This run uses the ASAP7 PDK with modified .lib files. The gates' delay, capacitance and power values were changed, so the results differ from those of the original ASAP7. The other PDK files (.lef, .gds, wire RC) are unchanged.

==> config.mk <==
export PLATFORM = asap7
export DESIGN_NAME = sync_ff_sync_nb_filt_flat
export DESIGN_NICKNAME = d
export VERILOG_FILES = /design/src/rtl/sync_ff_sync_nb_filt_if.sv /design/src/rtl/sync_ff_sync_nb_filt.sv /design/src/flat_wrapper.sv
export SDC_FILE = /design/constraint.sdc
export NUM_CORES = 1
export LEC_CHECK = 0
export BC_NLDM_LIB_FILES = /design/modified/asap7sc7p5t_AO_RVT_FF_nldm_211120.lib /design/modified/asap7sc7p5t_INVBUF_RVT_FF_nldm_220122.lib /design/modified/asap7sc7p5t_OA_RVT_FF_nldm_211120.lib /design/modified/asap7sc7p5t_SIMPLE_RVT_FF_nldm_211120.lib /design/modified/asap7sc7p5t_SEQ_RVT_FF_nldm_220123.lib
export BUFFER_PORTS_ARGS = -buffer_cell BUFx2_ASAP7_75t_R
export CAP_MARGIN = 40
export CORE_MARGIN = 3
export CORE_UTILIZATION = 55
export CORNER = BC
export CTS_BUF_LIST = BUFx4_ASAP7_75t_R BUFx8_ASAP7_75t_R BUFx16f_ASAP7_75t_R
export DETAILED_ROUTE_END_ITERATION = 7
export GPL_ROUTABILITY_DRIVEN = 0
export MAX_ROUTING_LAYER = M5
export PLACE_DENSITY = 0.88
export RECOVER_POWER = 50
export SLEW_MARGIN = 20
export SYNTH_ARGS = -nofsm -noshare
export SYNTH_HDL_FRONTEND = slang
export SYNTH_SLANG_ARGS = --single-unit
export TNS_END_PERCENT = 5
==> constraint.sdc <==
# times in ps, capacitances in fF
create_clock -name clk -period 170 [get_ports clk]
set_input_delay 8.5 -clock clk [delete_from_list [all_inputs] [get_ports clk]]
set_output_delay 8.5 -clock clk [all_outputs]
set_load 0.5 [all_outputs]
==> src/rtl/sync_ff_sync_nb_filt_if.sv <==
// Signal bundle for the multi-channel synchroniser and glitch filter.
// The DUT connects through the slave modport; whatever drives data_in uses master.
interface sync_ff_sync_nb_filt_if #(
    parameter int WIDTH = 4
);
    logic [WIDTH-1:0] data_in;
    logic [WIDTH-1:0] data_sync;
    logic [WIDTH-1:0] data_out;
    logic [WIDTH-1:0] rise_pulse;
    logic [WIDTH-1:0] fall_pulse;
    logic             change_any;

    modport master (
        output data_in,
        input  data_sync,
        input  data_out,
        input  rise_pulse,
        input  fall_pulse,
        input  change_any
    );

    modport slave (
        input  data_in,
        output data_sync,
        output data_out,
        output rise_pulse,
        output fall_pulse,
        output change_any
    );
endinterface

==> src/rtl/sync_ff_sync_nb_filt.sv <==
// Multi-channel synchroniser for asynchronous control inputs.
// Per channel: an N-flop sync chain, a hold-time glitch filter, and registered edge pulses.
module sync_ff_sync_nb_filt #(
    parameter int               WIDTH    = 4,
    parameter int               STAGES   = 2,
    parameter int               FILT_CNT = 4,
    parameter logic [WIDTH-1:0] RST_VAL  = '0
) (
    input  logic                    clk,
    input  logic                    rst,
    sync_ff_sync_nb_filt_if.slave   bus
);

    localparam int               CNT_W   = $clog2(FILT_CNT) + 1;
    localparam logic [CNT_W-1:0] CNT_MAX = CNT_W'(FILT_CNT - 1);

    generate
        if (STAGES < 2) begin : g_bad_stages
            $error("sync_ff_sync_nb_filt: STAGES must be at least 2");
        end
        if (FILT_CNT < 1) begin : g_bad_filt
            $error("sync_ff_sync_nb_filt: FILT_CNT must be at least 1");
        end
        if (WIDTH < 1) begin : g_bad_width
            $error("sync_ff_sync_nb_filt: WIDTH must be at least 1");
        end
    endgenerate

    logic [WIDTH-1:0] stage [STAGES];
    logic [WIDTH-1:0] sync_q;
    logic [WIDTH-1:0] out_q;
    logic [WIDTH-1:0] rise_q;
    logic [WIDTH-1:0] fall_q;
    logic             any_q;
    logic [CNT_W-1:0] cnt [WIDTH];
    logic [WIDTH-1:0] upd;

    always_ff @(posedge clk) begin
        if (rst) begin
            for (int k = 0; k < STAGES; k++) begin
                stage[k] <= RST_VAL;
            end
        end else begin
            stage[0] <= bus.data_in;
            for (int k = 1; k < STAGES; k++) begin
                stage[k] <= stage[k-1];
            end
        end
    end

    assign sync_q = stage[STAGES-1];

    // A channel commits once its synchronised value has disagreed with data_out
    // for FILT_CNT consecutive edges, including the current one.
    always_comb begin
        upd = '0;
        for (int i = 0; i < WIDTH; i++) begin
            upd[i] = (sync_q[i] != out_q[i]) && (cnt[i] == CNT_MAX);
        end
    end

    always_ff @(posedge clk) begin
        if (rst) begin
            out_q  <= RST_VAL;
            rise_q <= '0;
            fall_q <= '0;
            any_q  <= 1'b0;
            for (int i = 0; i < WIDTH; i++) begin
                cnt[i] <= '0;
            end
        end else begin
            for (int i = 0; i < WIDTH; i++) begin
                if (sync_q[i] == out_q[i] || upd[i]) begin
                    cnt[i] <= '0;
                end else begin
                    cnt[i] <= cnt[i] + CNT_W'(1);
                end
            end
            out_q  <= (out_q & ~upd) | (sync_q & upd);
            rise_q <= upd & sync_q;
            fall_q <= upd & ~sync_q;
            any_q  <= |upd;
        end
    end

    assign bus.data_sync  = sync_q;
    assign bus.data_out   = out_q;
    assign bus.rise_pulse = rise_q;
    assign bus.fall_pulse = fall_q;
    assign bus.change_any = any_q;

endmodule
==> src/flat_wrapper.sv <==
// flat-port wrapper written by rule: the top's interface ports become plain ports
module sync_ff_sync_nb_filt_flat 
#(
    parameter int               WIDTH    = 4,
    parameter int               STAGES   = 2,
    parameter int               FILT_CNT = 4,
    parameter logic [WIDTH-1:0] RST_VAL  = '0
)
  (clk, rst, bus_data_in, bus_data_sync, bus_data_out, bus_rise_pulse, bus_fall_pulse, bus_change_any);
  sync_ff_sync_nb_filt_if #(.WIDTH(WIDTH)) bus_i ();
  input  logic clk;
  input  logic rst;
  input wire logic [$bits(bus_i.data_in)-1:0] bus_data_in;
  output wire logic [$bits(bus_i.data_sync)-1:0] bus_data_sync;
  output wire logic [$bits(bus_i.data_out)-1:0] bus_data_out;
  output wire logic [$bits(bus_i.rise_pulse)-1:0] bus_rise_pulse;
  output wire logic [$bits(bus_i.fall_pulse)-1:0] bus_fall_pulse;
  output wire logic [$bits(bus_i.change_any)-1:0] bus_change_any;
  assign bus_i.data_in = bus_data_in;
  assign bus_data_sync = bus_i.data_sync;
  assign bus_data_out = bus_i.data_out;
  assign bus_rise_pulse = bus_i.rise_pulse;
  assign bus_fall_pulse = bus_i.fall_pulse;
  assign bus_change_any = bus_i.change_any;
  sync_ff_sync_nb_filt #(.WIDTH(WIDTH), .STAGES(STAGES), .FILT_CNT(FILT_CNT), .RST_VAL(RST_VAL)) u_core (.clk(clk), .rst(rst), .bus(bus_i));
endmodule
==> asap7_excerpts/config.mk <==
# Some lines of asap7/config.mk
# A value set with ?= is a default, which the design's own settings replace.
export DONT_USE_CELLS          = *x1p*_ASAP7* *xp*_ASAP7*
export DONT_USE_CELLS          += SDF* ICG*
export PLACE_DENSITY ?= 0.60
export MIN_ROUTING_LAYER       ?= M2
export MIN_CLK_ROUTING_LAYER   ?= M4
export MAX_ROUTING_LAYER       ?= M7
==> asap7_excerpts/tech.lef <==
# Some lines of asap7/lef/asap7_tech_1x_201209.lef
LAYER M2
  TYPE ROUTING ;
  DIRECTION HORIZONTAL ;
  WIDTH 0.018 ;
  PITCH 0.045 0.036 ;
END M2
LAYER M3
  TYPE ROUTING ;
  DIRECTION VERTICAL ;
  PITCH 0.036 ;
  WIDTH 0.018 ;
END M3
LAYER M4
  TYPE ROUTING ;
  DIRECTION HORIZONTAL ;
  PITCH 0.048 ;
  WIDTH 0.024 ;
END M4
LAYER M5
  TYPE ROUTING ;
  DIRECTION VERTICAL ;
  PITCH 0.048 ;
  WIDTH 0.024 ;
END M5
LAYER M6
  TYPE ROUTING ;
  DIRECTION HORIZONTAL ;
  PITCH 0.064 ;
  WIDTH 0.032 ;
END M6
LAYER M7
  TYPE ROUTING ;
  DIRECTION VERTICAL ;
  PITCH 0.064 ;
  WIDTH 0.032 ;
  TYPE ROUTING ;
  DIRECTION VERTICAL ;
END M7
# Some lines of asap7/lef/asap7sc7p5t_28_R_1x_220121a.lef
SITE asap7sc7p5t
  CLASS CORE ;
  SIZE 0.054 BY 0.270 ;
END asap7sc7p5t
==> asap7_excerpts/setRC.tcl <==
# Some lines of asap7/setRC.tcl
# kohm/um and fF/um, for estimates until the routed wires are extracted.
set_layer_rc -layer M2 -resistance 4.62311E-02 -capacitance 1.84542E-01
set_layer_rc -layer M3 -resistance 3.63251E-02 -capacitance 1.53955E-01
set_layer_rc -layer M4 -resistance 2.03083E-02 -capacitance 1.89434E-01
set_layer_rc -layer M5 -resistance 1.93005E-02 -capacitance 1.71593E-01
set_layer_rc -layer M6 -resistance 1.18619E-02 -capacitance 1.76146E-01
set_layer_rc -layer M7 -resistance 1.25311E-02 -capacitance 1.47030E-01
set_wire_rc -signal -resistance 3.23151E-02 -capacitance 1.73323E-01
set_wire_rc -clock -resistance 5.13971E-02 -capacitance 1.44549E-01
==> asap7_excerpts/modified/cells.lib <==
/* Modified .lib (not the original ASAP7 values) */
/* An excerpt, not the whole library; the values are the modified ones that the flow read. Cells:
   for some kinds of gate, the type with the most instances after synthesis. It also covers part of
   the worst setup path after layout. Delay tables are given for some arcs of that path, cut to the
   rows and columns near its slews and loads. The other tables are samples, cut to their first index
   points. All files have the units and conditions of the first. Other cells, attributes and tables
   are omitted. */
/* /design/modified/asap7sc7p5t_AO_RVT_FF_nldm_211120.lib (modified) */
library (asap7sc7p5t_AO_RVT_FF_nldm_211120) {
  delay_model : table_lookup;
  capacitive_load_unit (1,ff);
  leakage_power_unit : "1pW";
  time_unit : "1ps";
  voltage_unit : "1V";
  input_threshold_pct_fall : 50;
  input_threshold_pct_rise : 50;
  nom_voltage : 0.77;
  output_threshold_pct_fall : 50;
  output_threshold_pct_rise : 50;
  slew_lower_threshold_pct_fall : 10;
  slew_lower_threshold_pct_rise : 10;
  slew_upper_threshold_pct_fall : 90;
  slew_upper_threshold_pct_rise : 90;
  lu_table_template (delay_template_7x7_x1) {
    variable_1 : input_net_transition;
    variable_2 : total_output_net_capacitance;
  }
  cell (AO21x1_ASAP7_75t_R) {
    area : 0.08748;
    leakage_power () {
      value : 131.224;
    }
    pin (Y) {
      direction : output;
      function : "(A1 * A2) + (B)";
      max_capacitance : 46.08;
      timing () {
        related_pin : "A1";
        timing_sense : positive_unate;
        timing_type : combinational;
        cell_rise (delay_template_7x7_x1) {
          index_1 ("5, 10, 20");
          index_2 ("0.72, 1.44");
          values ( \
            "12.4286, 14.7214", \
            "13.3135, 15.6101", \
            "14.7787, 17.1173" \
          );
        }
      }
    }
    pin (A1) {
      direction : input;
      capacitance : 0.632408;
    }
    pin (A2) {
      direction : input;
      capacitance : 0.646856;
    }
    pin (B) {
      direction : input;
      capacitance : 0.647152;
    }
  }
}
/* /design/modified/asap7sc7p5t_INVBUF_RVT_FF_nldm_220122.lib (modified) */
library (asap7sc7p5t_INVBUF_RVT_FF_nldm_211120) {
  lu_table_template (delay_template_7x7_x1) {
    variable_1 : input_net_transition;
    variable_2 : total_output_net_capacitance;
  }
  cell (BUFx2_ASAP7_75t_R) {
    area : 0.0729;
    leakage_power () {
      value : 140.905;
    }
    pin (Y) {
      direction : output;
      function : "A";
      max_capacitance : 92.16;
      timing () {
        related_pin : "A";
        timing_sense : positive_unate;
        timing_type : combinational;
        cell_rise (delay_template_7x7_x1) {
          index_1 ("20, 40");
          index_2 ("1.44, 2.88");
          values ( \
            "15.2259, 17.2662", \
            "18.5278, 20.6338" \
          );
        }
      }
    }
    pin (A) {
      direction : input;
      capacitance : 0.530879;
    }
  }
  cell (INVx1_ASAP7_75t_R) {
    area : 0.04374;
    leakage_power () {
      value : 33.9208;
    }
    pin (Y) {
      direction : output;
      function : "!A";
      max_capacitance : 46.08;
      timing () {
        related_pin : "A";
        timing_sense : negative_unate;
        timing_type : combinational;
        cell_rise (delay_template_7x7_x1) {
          index_1 ("10, 20, 40, 80");
          index_2 ("0.72, 1.44, 2.88, 5.76");
          values ( \
            "9.58895, 12.72, 18.2529, 29.2723", \
            "12.5952, 16.7542, 23.3077, 34.333", \
            "16.7948, 22.31, 31.089, 44.3825", \
            "22.5735, 30.1458, 41.8484, 59.7448" \
          );
        }
      }
    }
    pin (A) {
      direction : input;
      capacitance : 0.622182;
    }
  }
}
/* /design/modified/asap7sc7p5t_OA_RVT_FF_nldm_211120.lib (modified) */
library (asap7sc7p5t_OA_RVT_FF_nldm_211120) {
  lu_table_template (delay_template_7x7_x1) {
    variable_1 : input_net_transition;
    variable_2 : total_output_net_capacitance;
  }
  cell (OA33x2_ASAP7_75t_R) {
    area : 0.1458;
    leakage_power () {
      value : 167.934;
    }
    pin (Y) {
      direction : output;
      function : "(A1 * B1) + (A1 * B2) + (A1 * B3) + (A2 * B1) + (A2 * B2) + (A2 * B3) + (A3 * B1) + (A3 * B2) + (A3 * B3)";
      max_capacitance : 92.16;
      timing () {
        related_pin : "A1";
        timing_sense : positive_unate;
        timing_type : combinational;
        cell_rise (delay_template_7x7_x1) {
          index_1 ("5, 10, 20");
          index_2 ("1.44, 2.88, 5.76");
          values ( \
            "19.0503, 21.6085, 25.919", \
            "20.0473, 22.6049, 26.9255", \
            "21.9355, 24.4938, 28.8061" \
          );
        }
      }
    }
    pin (A1) {
      direction : input;
      capacitance : 0.642169;
    }
    pin (A2) {
      direction : input;
      capacitance : 0.609842;
    }
    pin (A3) {
      direction : input;
      capacitance : 0.681032;
    }
    pin (B1) {
      direction : input;
      capacitance : 0.680249;
    }
    pin (B2) {
      direction : input;
      capacitance : 0.658687;
    }
    pin (B3) {
      direction : input;
      capacitance : 0.720261;
    }
  }
}
/* /design/modified/asap7sc7p5t_SIMPLE_RVT_FF_nldm_211120.lib (modified) */
library (asap7sc7p5t_SIMPLE_RVT_FF_nldm_250407) {
  lu_table_template (delay_template_7x7) {
    variable_1 : input_net_transition;
    variable_2 : total_output_net_capacitance;
  }
  power_lut_template (power_template_7x7) {
    variable_1 : input_transition_time;
    variable_2 : total_output_net_capacitance;
  }
  cell (AND2x2_ASAP7_75t_R) {
    area : 0.08748;
    cell_leakage_power : 158.104;
    leakage_power () {
      value : 158.104;
    }
    pin (Y) {
      direction : output;
      function : "(A * B)";
      max_capacitance : 92.16;
      timing () {
        related_pin : "A";
        timing_sense : positive_unate;
        timing_type : combinational;
        cell_rise (delay_template_7x7) {
          index_1 ("5, 10, 20");
          index_2 ("1.44, 2.88");
          values ( \
            "14.0734, 16.4832", \
            "15.0128, 17.4203", \
            "16.6892, 19.1095" \
          );
        }
      }
      internal_power () {
        related_pin : "B";
        rise_power (power_template_7x7) {
          index_1 ("5, 10, 20");
          index_2 ("1.44, 2.88");
          values ( \
            "0.577474, 0.596758", \
            "0.568742, 0.585598", \
            "0.557753, 0.568179" \
          );
        }
      }
    }
    pin (A) {
      direction : input;
      capacitance : 0.492008;
    }
    pin (B) {
      direction : input;
      capacitance : 0.502;
    }
  }
  cell (NOR2x1_ASAP7_75t_R) {
    area : 0.08748;
    cell_leakage_power : 72.9379;
    leakage_power () {
      value : 72.9379;
    }
    pin (Y) {
      direction : output;
      function : "(!A * !B)";
      max_capacitance : 46.08;
      timing () {
        related_pin : "A";
        timing_sense : negative_unate;
        timing_type : combinational;
        cell_rise (delay_template_7x7) {
          index_1 ("5, 10, 20");
          index_2 ("0.72, 1.44, 2.88");
          values ( \
            "8.9924, 11.496, 16.3928", \
            "10.6076, 13.1912, 18.1125", \
            "12.6886, 15.7689, 21.2372" \
          );
        }
      }
      internal_power () {
        related_pin : "B";
        rise_power (power_template_7x7) {
          index_1 ("5, 10");
          index_2 ("0.72, 1.44");
          values ( \
            "0.437083, 0.447184", \
            "0.425852, 0.434229" \
          );
        }
      }
    }
    pin (A) {
      direction : input;
      capacitance : 0.936918;
    }
    pin (B) {
      direction : input;
      capacitance : 0.949603;
    }
  }
  cell (OR2x2_ASAP7_75t_R) {
    area : 0.08748;
    cell_leakage_power : 150.587;
    leakage_power () {
      value : 150.587;
    }
    pin (Y) {
      direction : output;
      function : "(A) + (B)";
      max_capacitance : 92.16;
      timing () {
        related_pin : "A";
        timing_sense : positive_unate;
        timing_type : combinational;
        cell_rise (delay_template_7x7) {
          index_1 ("5, 10");
          index_2 ("1.44, 2.88");
          values ( \
            "12.284, 14.3095", \
            "13.6262, 15.6465" \
          );
        }
      }
    }
    pin (A) {
      direction : input;
      capacitance : 0.706166;
    }
    pin (B) {
      direction : input;
      capacitance : 0.703612;
    }
  }
  cell (XNOR2x1_ASAP7_75t_R) {
    area : 0.17496;
    cell_leakage_power : 204.978;
    leakage_power () {
      value : 204.978;
    }
    pin (Y) {
      direction : output;
      function : "(A * B) + (!A * !B)";
      max_capacitance : 46.08;
      timing () {
        related_pin : "A";
        timing_sense : non_unate;
        timing_type : combinational;
        cell_rise (delay_template_7x7) {
          index_1 ("5, 10, 20");
          index_2 ("0.72, 1.44, 2.88");
          values ( \
            "9.63742, 12.2126, 17.161", \
            "11.676, 14.2026, 19.1471", \
            "14.8949, 18.0271, 23.3104" \
          );
        }
      }
    }
    pin (A) {
      direction : input;
      capacitance : 1.42904;
    }
    pin (B) {
      direction : input;
      capacitance : 1.44435;
    }
  }
}
/* /design/modified/asap7sc7p5t_SEQ_RVT_FF_nldm_220123.lib (modified) */
library (asap7sc7p5t_SEQ_RVT_FF_nldm_220123) {
  lu_table_template (delay_template_7x7) {
    variable_1 : input_net_transition;
    variable_2 : total_output_net_capacitance;
  }
  power_lut_template (passive_power_template_7x1) {
    variable_1 : input_transition_time;
  }
  cell (DFFHQNx1_ASAP7_75t_R) {
    area : 0.2916;
    leakage_power () {
      value : 185.359;
    }
    pin (QN) {
      direction : output;
      function : "IQN";
      max_capacitance : 46.08;
      timing () {
        related_pin : "CLK";
        timing_sense : non_unate;
        timing_type : rising_edge;
        cell_fall (delay_template_7x7) {
          index_1 ("5, 10, 20, 40");
          index_2 ("0.72, 1.44, 2.88, 5.76");
          values ( \
            "34.7987, 38.6521, 44.8907, 54.4595", \
            "36.4457, 40.3025, 46.5426, 56.1103", \
            "39.3779, 43.2357, 49.4693, 59.0401", \
            "43.6247, 47.4706, 53.7028, 63.2734" \
          );
        }
      }
    }
    pin (CLK) {
      direction : input;
      capacitance : 0.652512;
      internal_power () {
        when : "(!D * !QN)";
        fall_power (passive_power_template_7x1) {
          index_1 ("5, 10, 20");
          values ( \
            "0.795632, 0.78921, 0.783494" \
          );
        }
      }
    }
    pin (D) {
      direction : input;
      capacitance : 0.776687;
    }
    ff (IQN,IQNN) {
      clocked_on : "CLK";
      next_state : "!D";
    }
  }
}
# results with the modified .lib
* Word-level counts from Yosys, hierarchy flattened *
Memories as Yosys holds them, arrays and structs flattened.
Index checks and enable logic that the tools add are counted.

word-level totals
  register bits = 13
  RAM bits = 20
  bits of input ports = 6
  output and inout bits = 17
  logic and storage cells = 84
  memories = 2

operators by class
  add/sub/neg operators = 4
  eq/ne operators = 12
  muxes and demuxes = 37
  bitwise gates (word level) = 16
  reductions and logical operators = 9

memory list
  memory        depth  width  read ports  clocked after Yosys merged registers in  wr ports  RTL line                    text
  u_core.cnt    4      3      4           0                                        4         sync_ff_sync_nb_filt.sv:35  logic [CNT_W-1:0] cnt [WIDTH];
  u_core.stage  2      4      2           0                                        2         sync_ff_sync_nb_filt.sv:29  logic [WIDTH-1:0] stage [STAGES];

operators by type and width
  kind                                                             number
  1-bit 2-to-1 mux                                                 27
  3-bit 2-to-1 mux                                                 8
  3-bit by 1-bit adder with 3-bit output, second input constant    4
  4-bit bitwise AND                                                3
  3-bit by 2-bit == test with 1-bit output, second input constant  4
  1-bit OR                                                         10
  4-bit 2-to-1 mux                                                 2
  4-bit inverter                                                   2
  1-bit == test                                                    4
  1-bit logical AND                                                4
  1-bit logical OR                                                 4
  1-bit != test                                                    4
  4-bit OR                                                         1
  4-bit OR reduction                                               1

* Logic depth before layout (Yosys ltp) *
  depth in word-level cells = 8
  mapped depth = 4
  gate-level depth less buffers = 3

* Worst setup path before layout *
No wires, ideal clock.

  kind = register to register
  start = register u_core.out_q[2], in the netlist u_core.bus.data_out[2]
  end = register u_core.any_q, in the netlist u_core.bus.change_any
  library setup time = 16.4 ps
  arrival = 110.1 ps
  required time = 153.6 ps
  setup slack = 43.5 ps
  cell stages (with the launch flop) = 4
  buffers on the path = 0
  period minus slack after synthesis = 126.5 ps
  path through = DFFHQNx1 XNOR2x1 OA33x2 AOI21x1

on the way
  longest elaborated chain between the ends = 3

ends and longest elaborated chain
  element                 RTL line                    text
  from (decl)             sync_ff_sync_nb_filt.sv:31  logic [WIDTH-1:0] out_q;
  from (signal assigned)  sync_ff_sync_nb_filt.sv:79  out_q <= (out_q & ~upd) | (sync_q & upd);
  1-bit != test           sync_ff_sync_nb_filt.sv:58  upd[i] = (sync_q[i] != out_q[i]) && (cnt[i] == CNT_MAX);
  1-bit logical AND       sync_ff_sync_nb_filt.sv:58
  4-bit OR reduction      sync_ff_sync_nb_filt.sv:82  any_q <= |upd;
  to (signal assigned)    sync_ff_sync_nb_filt.sv:82
  to (decl)               sync_ff_sync_nb_filt.sv:34  logic any_q;

No other way between the ends.
A chain may end at the register's enable or synchronous reset.

* Use of the excerpt's cells after synthesis *
instances and area
  library cell                  number  area (um^2)
  DFFHQNx1                      33      9.623
  INVx1                         19      0.831
  AND2x2                        12      1.050
  NOR2x1                        12      1.050
  XNOR2x1                       4       0.700
  AO21x1                        4       0.350
  OR2x2                         4       0.350
  BUFx2                         4       0.292
  OA33x2                        2       0.292
  types not in the excerpt (8)  31      3.558
  all cells                     125     18.094

* Worst setup path after layout, arc by arc *
Loads are pin plus wire capacitance. Wire resistance can move a delay away from a plain table lookup.

launch
  kind = register to output
  clock arrival at the launching flip-flop = 35.6 ps

arc by arc
  library cell  timing arc  edges         wire delay to the input (ps)  slew at the input (ps)  load (fF)  arc delay (ps)
  DFFHQNx1      CLK -> QN   rise -> fall  0.0                           14.1                    2.88       47.6
  INVx1         A -> Y      fall -> rise  0.2                           27.0                    2.53       24.1
  BUFx2         A -> Y      rise -> rise  0.3                           31.4                    0.91       16.3

end of the path
  arrival = 124.3 ps
  required time = 161.5 ps
  setup slack = 37.2 ps

# results with the modified .lib
==> reports/qor.txt <==
status -> finished with violations
failing checks -> negative hold slack
register area share after synthesis -> 0.5318
I/O Pins -> 23
synth unique cells -> 17
Setup Skew -> 1.496 ps
CTS Buffer Depth -> 2
layout cell share with drive strength beyond 1 -> 0.3797
row count -> 20
CP Launch Type -> register
first-pass GRT wire length -> 469 um
Rel. slew slack -> 0.7036
cts repair resizes -> 0
final slew viol count -> 0
max-cap viol count -> 0
peak fanout along the critical path -> 3
# diodes -> 0
final hold vios -> 1
top post-synthesis cells by area -> DFFHQNx1 (53%), AND2x2 (5.8%), NOR2x1 (5.8%)
minimum clock period -> 132.8 ps
die width -> 11.74 um
Die Area -> 137.7 um^2
I/O Buffers -> 22
Detail Placement HPWL -> 241.3 um
Tot GR Track Use -> 0.03562
post-synthesis cell count -> 125
Post-CTS Setup Bufs -> 0
setup TNS -> 0 ps
clk slew on worst S/H paths -> 14 ps
final setup vio count -> 0
pin count of the biggest net entering global routing -> 16
syn_area_per_cell -> 0.1448 um^2
RSZ-0062 raised after global routing -> false
Hold Crit Class -> in2reg
H-tree level count -> 2
total congestion overflow -> 0
Layout area overhead -> 17.40%
height of the die -> 11.74 um
CTS Buf Count -> 5
#FFs+latches synth -> 33
Placeable Area -> 30.62 um^2
average wire per standard cell -> 1.500 um
Leak -> 17.96 nW
largest area contributor in the netlist -> DFFHQNx1
fin crit share -> 0.7810
nets@finish -> 163
Cell Area, Synth -> 18.09 um^2
final std cells w/o fill -> 198
DR DRC count -> 0
Fmax -> 7532 MHz
drt pass-1 iters -> 2
via count -> 1078
antenna viol nets, final -> 0
Post-CTS Hold Buffers -> 9
root buffer selected by CTS -> BUFx4
Pwr Total -> 0.0005281 W
Slew @ Worst Pin -> 94.85 ps
Worst EP required -> 162 ps
Clock Latency Late Sink -> 36 ps
CTS tree -> done
yosys warns -> 1
placed insts -> 181
Setup Crit Path Kind -> reg2out
CP Capture Type -> output pin
synthesized net count -> 131
WP data arrival -> 124 ps
cell area after layout -> 21.24 um^2
PwrDens -> 24860 mW/mm^2
VDD IR max -> 13320 uV
drt first-iter violations -> 32
most frequent cells in the layout -> DFFHQNx1 (33), BUFx2 (31), INVx1 (23)
vias in the first global route -> 1107
post-synth top area share -> 0.5318
commonest non-fill, non-tap cell in the layout -> DFFHQNx1
worst hold slack -> -3.111 ps
Num Clock Sinks -> 33
Cell Area, Placed -> 20.05 um^2
Starting Density -> 0.5910
final WL -> 297 um
post-DR vias/cell -> 5.444
Finished Core Util -> 0.6938
cell usage after synthesis:
library cell and n:
AND2x2 12, AND3x1 11, AND5x1 6, AO21x1 4, AOI21x1 1, BUFx12f 2
BUFx2 4, DFFHQNx1 33, INVx1 19, INVx2 2, INVx8 1, NOR2x1 12
OA33x2 2, OR2x2 4, OR3x1 4, XNOR2x1 4, XOR2x2 4
cells by family (layout without fill, tap and decap cells):
logic type             count (synthesis)  in the layout  synth area share
AND/OR/NAND/NOR                       49             49            0.2466
buffers and inverters                 28             61            0.1056
XOR/XNOR                               8              8           0.07413
flip-flops                            33             33            0.5318
AO/OA/AOI/OAI                          7              7           0.04190
flip-flops by register name (all words and copies together), names as in the netlist:
| register | cells |
|---|---|
| u_core.bus.change_any | 1 |
| u_core.bus.fall_pulse | 4 |
| u_core.stage | 8 |
| u_core.bus.data_out | 4 |
| u_core.cnt | 12 |
| u_core.bus.rise_pulse | 4 |
area by class of cell:
class | instances | area [um^2]
flip-flops and latches | 33 | 9.623
fillers | 150 | 9.375
multi-input cells | 64 | 6.561
repair buffers | 31 | 2.260
well taps | 40 | 1.166
inverters | 22 | 0.9914
clock buffers | 5 | 0.5103
clock inverters | 3 | 0.1312
worst paths after layout:
kind	cells after the start	to	from	slack, ps
hold / removal	3	u_core.bus.change_any	rst	-3
setup reg to reg	3	u_core.bus.change_any	u_core.bus.data_out[2]	41
hold reg to reg	1	u_core.stage[0][5]	u_core.stage[0][1]	38
setup / recovery	2	bus_data_sync[1]	u_core.stage[0][5]	37
layer usage:
layer / GRT usage / vias up / part of all wire / routed length [um]
M7: - / - / 0 / 0
M6: - / 0 / 0 / 0
M5: 0.01643 / 0 / 0.047 / 14
M4: 0.01280 / 16 / 0.091 / 27
M3: 0.05596 / 60 / 0.50 / 149
M2: 0.04849 / 553 / 0.35 / 105
M1: - / 449 / - / -
power breakdown:
part | switching (W) | internal (W)
clock network | 0.000107 | 0.0000722
logic | 0.00000993 | 0.0000122
registers | 0.00000350 | 0.000323
total | 0.000121 | 0.000407
worst max-delay path, cell delays in order, from the launching register on:
cell      delay (ps)
DFFHQNx1          48
INVx1             24
BUFx2             16
per-stage QoR:
step | hold slack (ps) | setup WS (ps)
after floorplan | 9.734 | 43.52
after global placement | 19.99 | 43.87
after detailed placement | 20.10 | 41.72
after CTS | 0.6494 | 35.46
after global routing | -2.756 | 32.07
final | -3.111 | 37.23
Note: power is estimated with default switching activity, not from simulation.
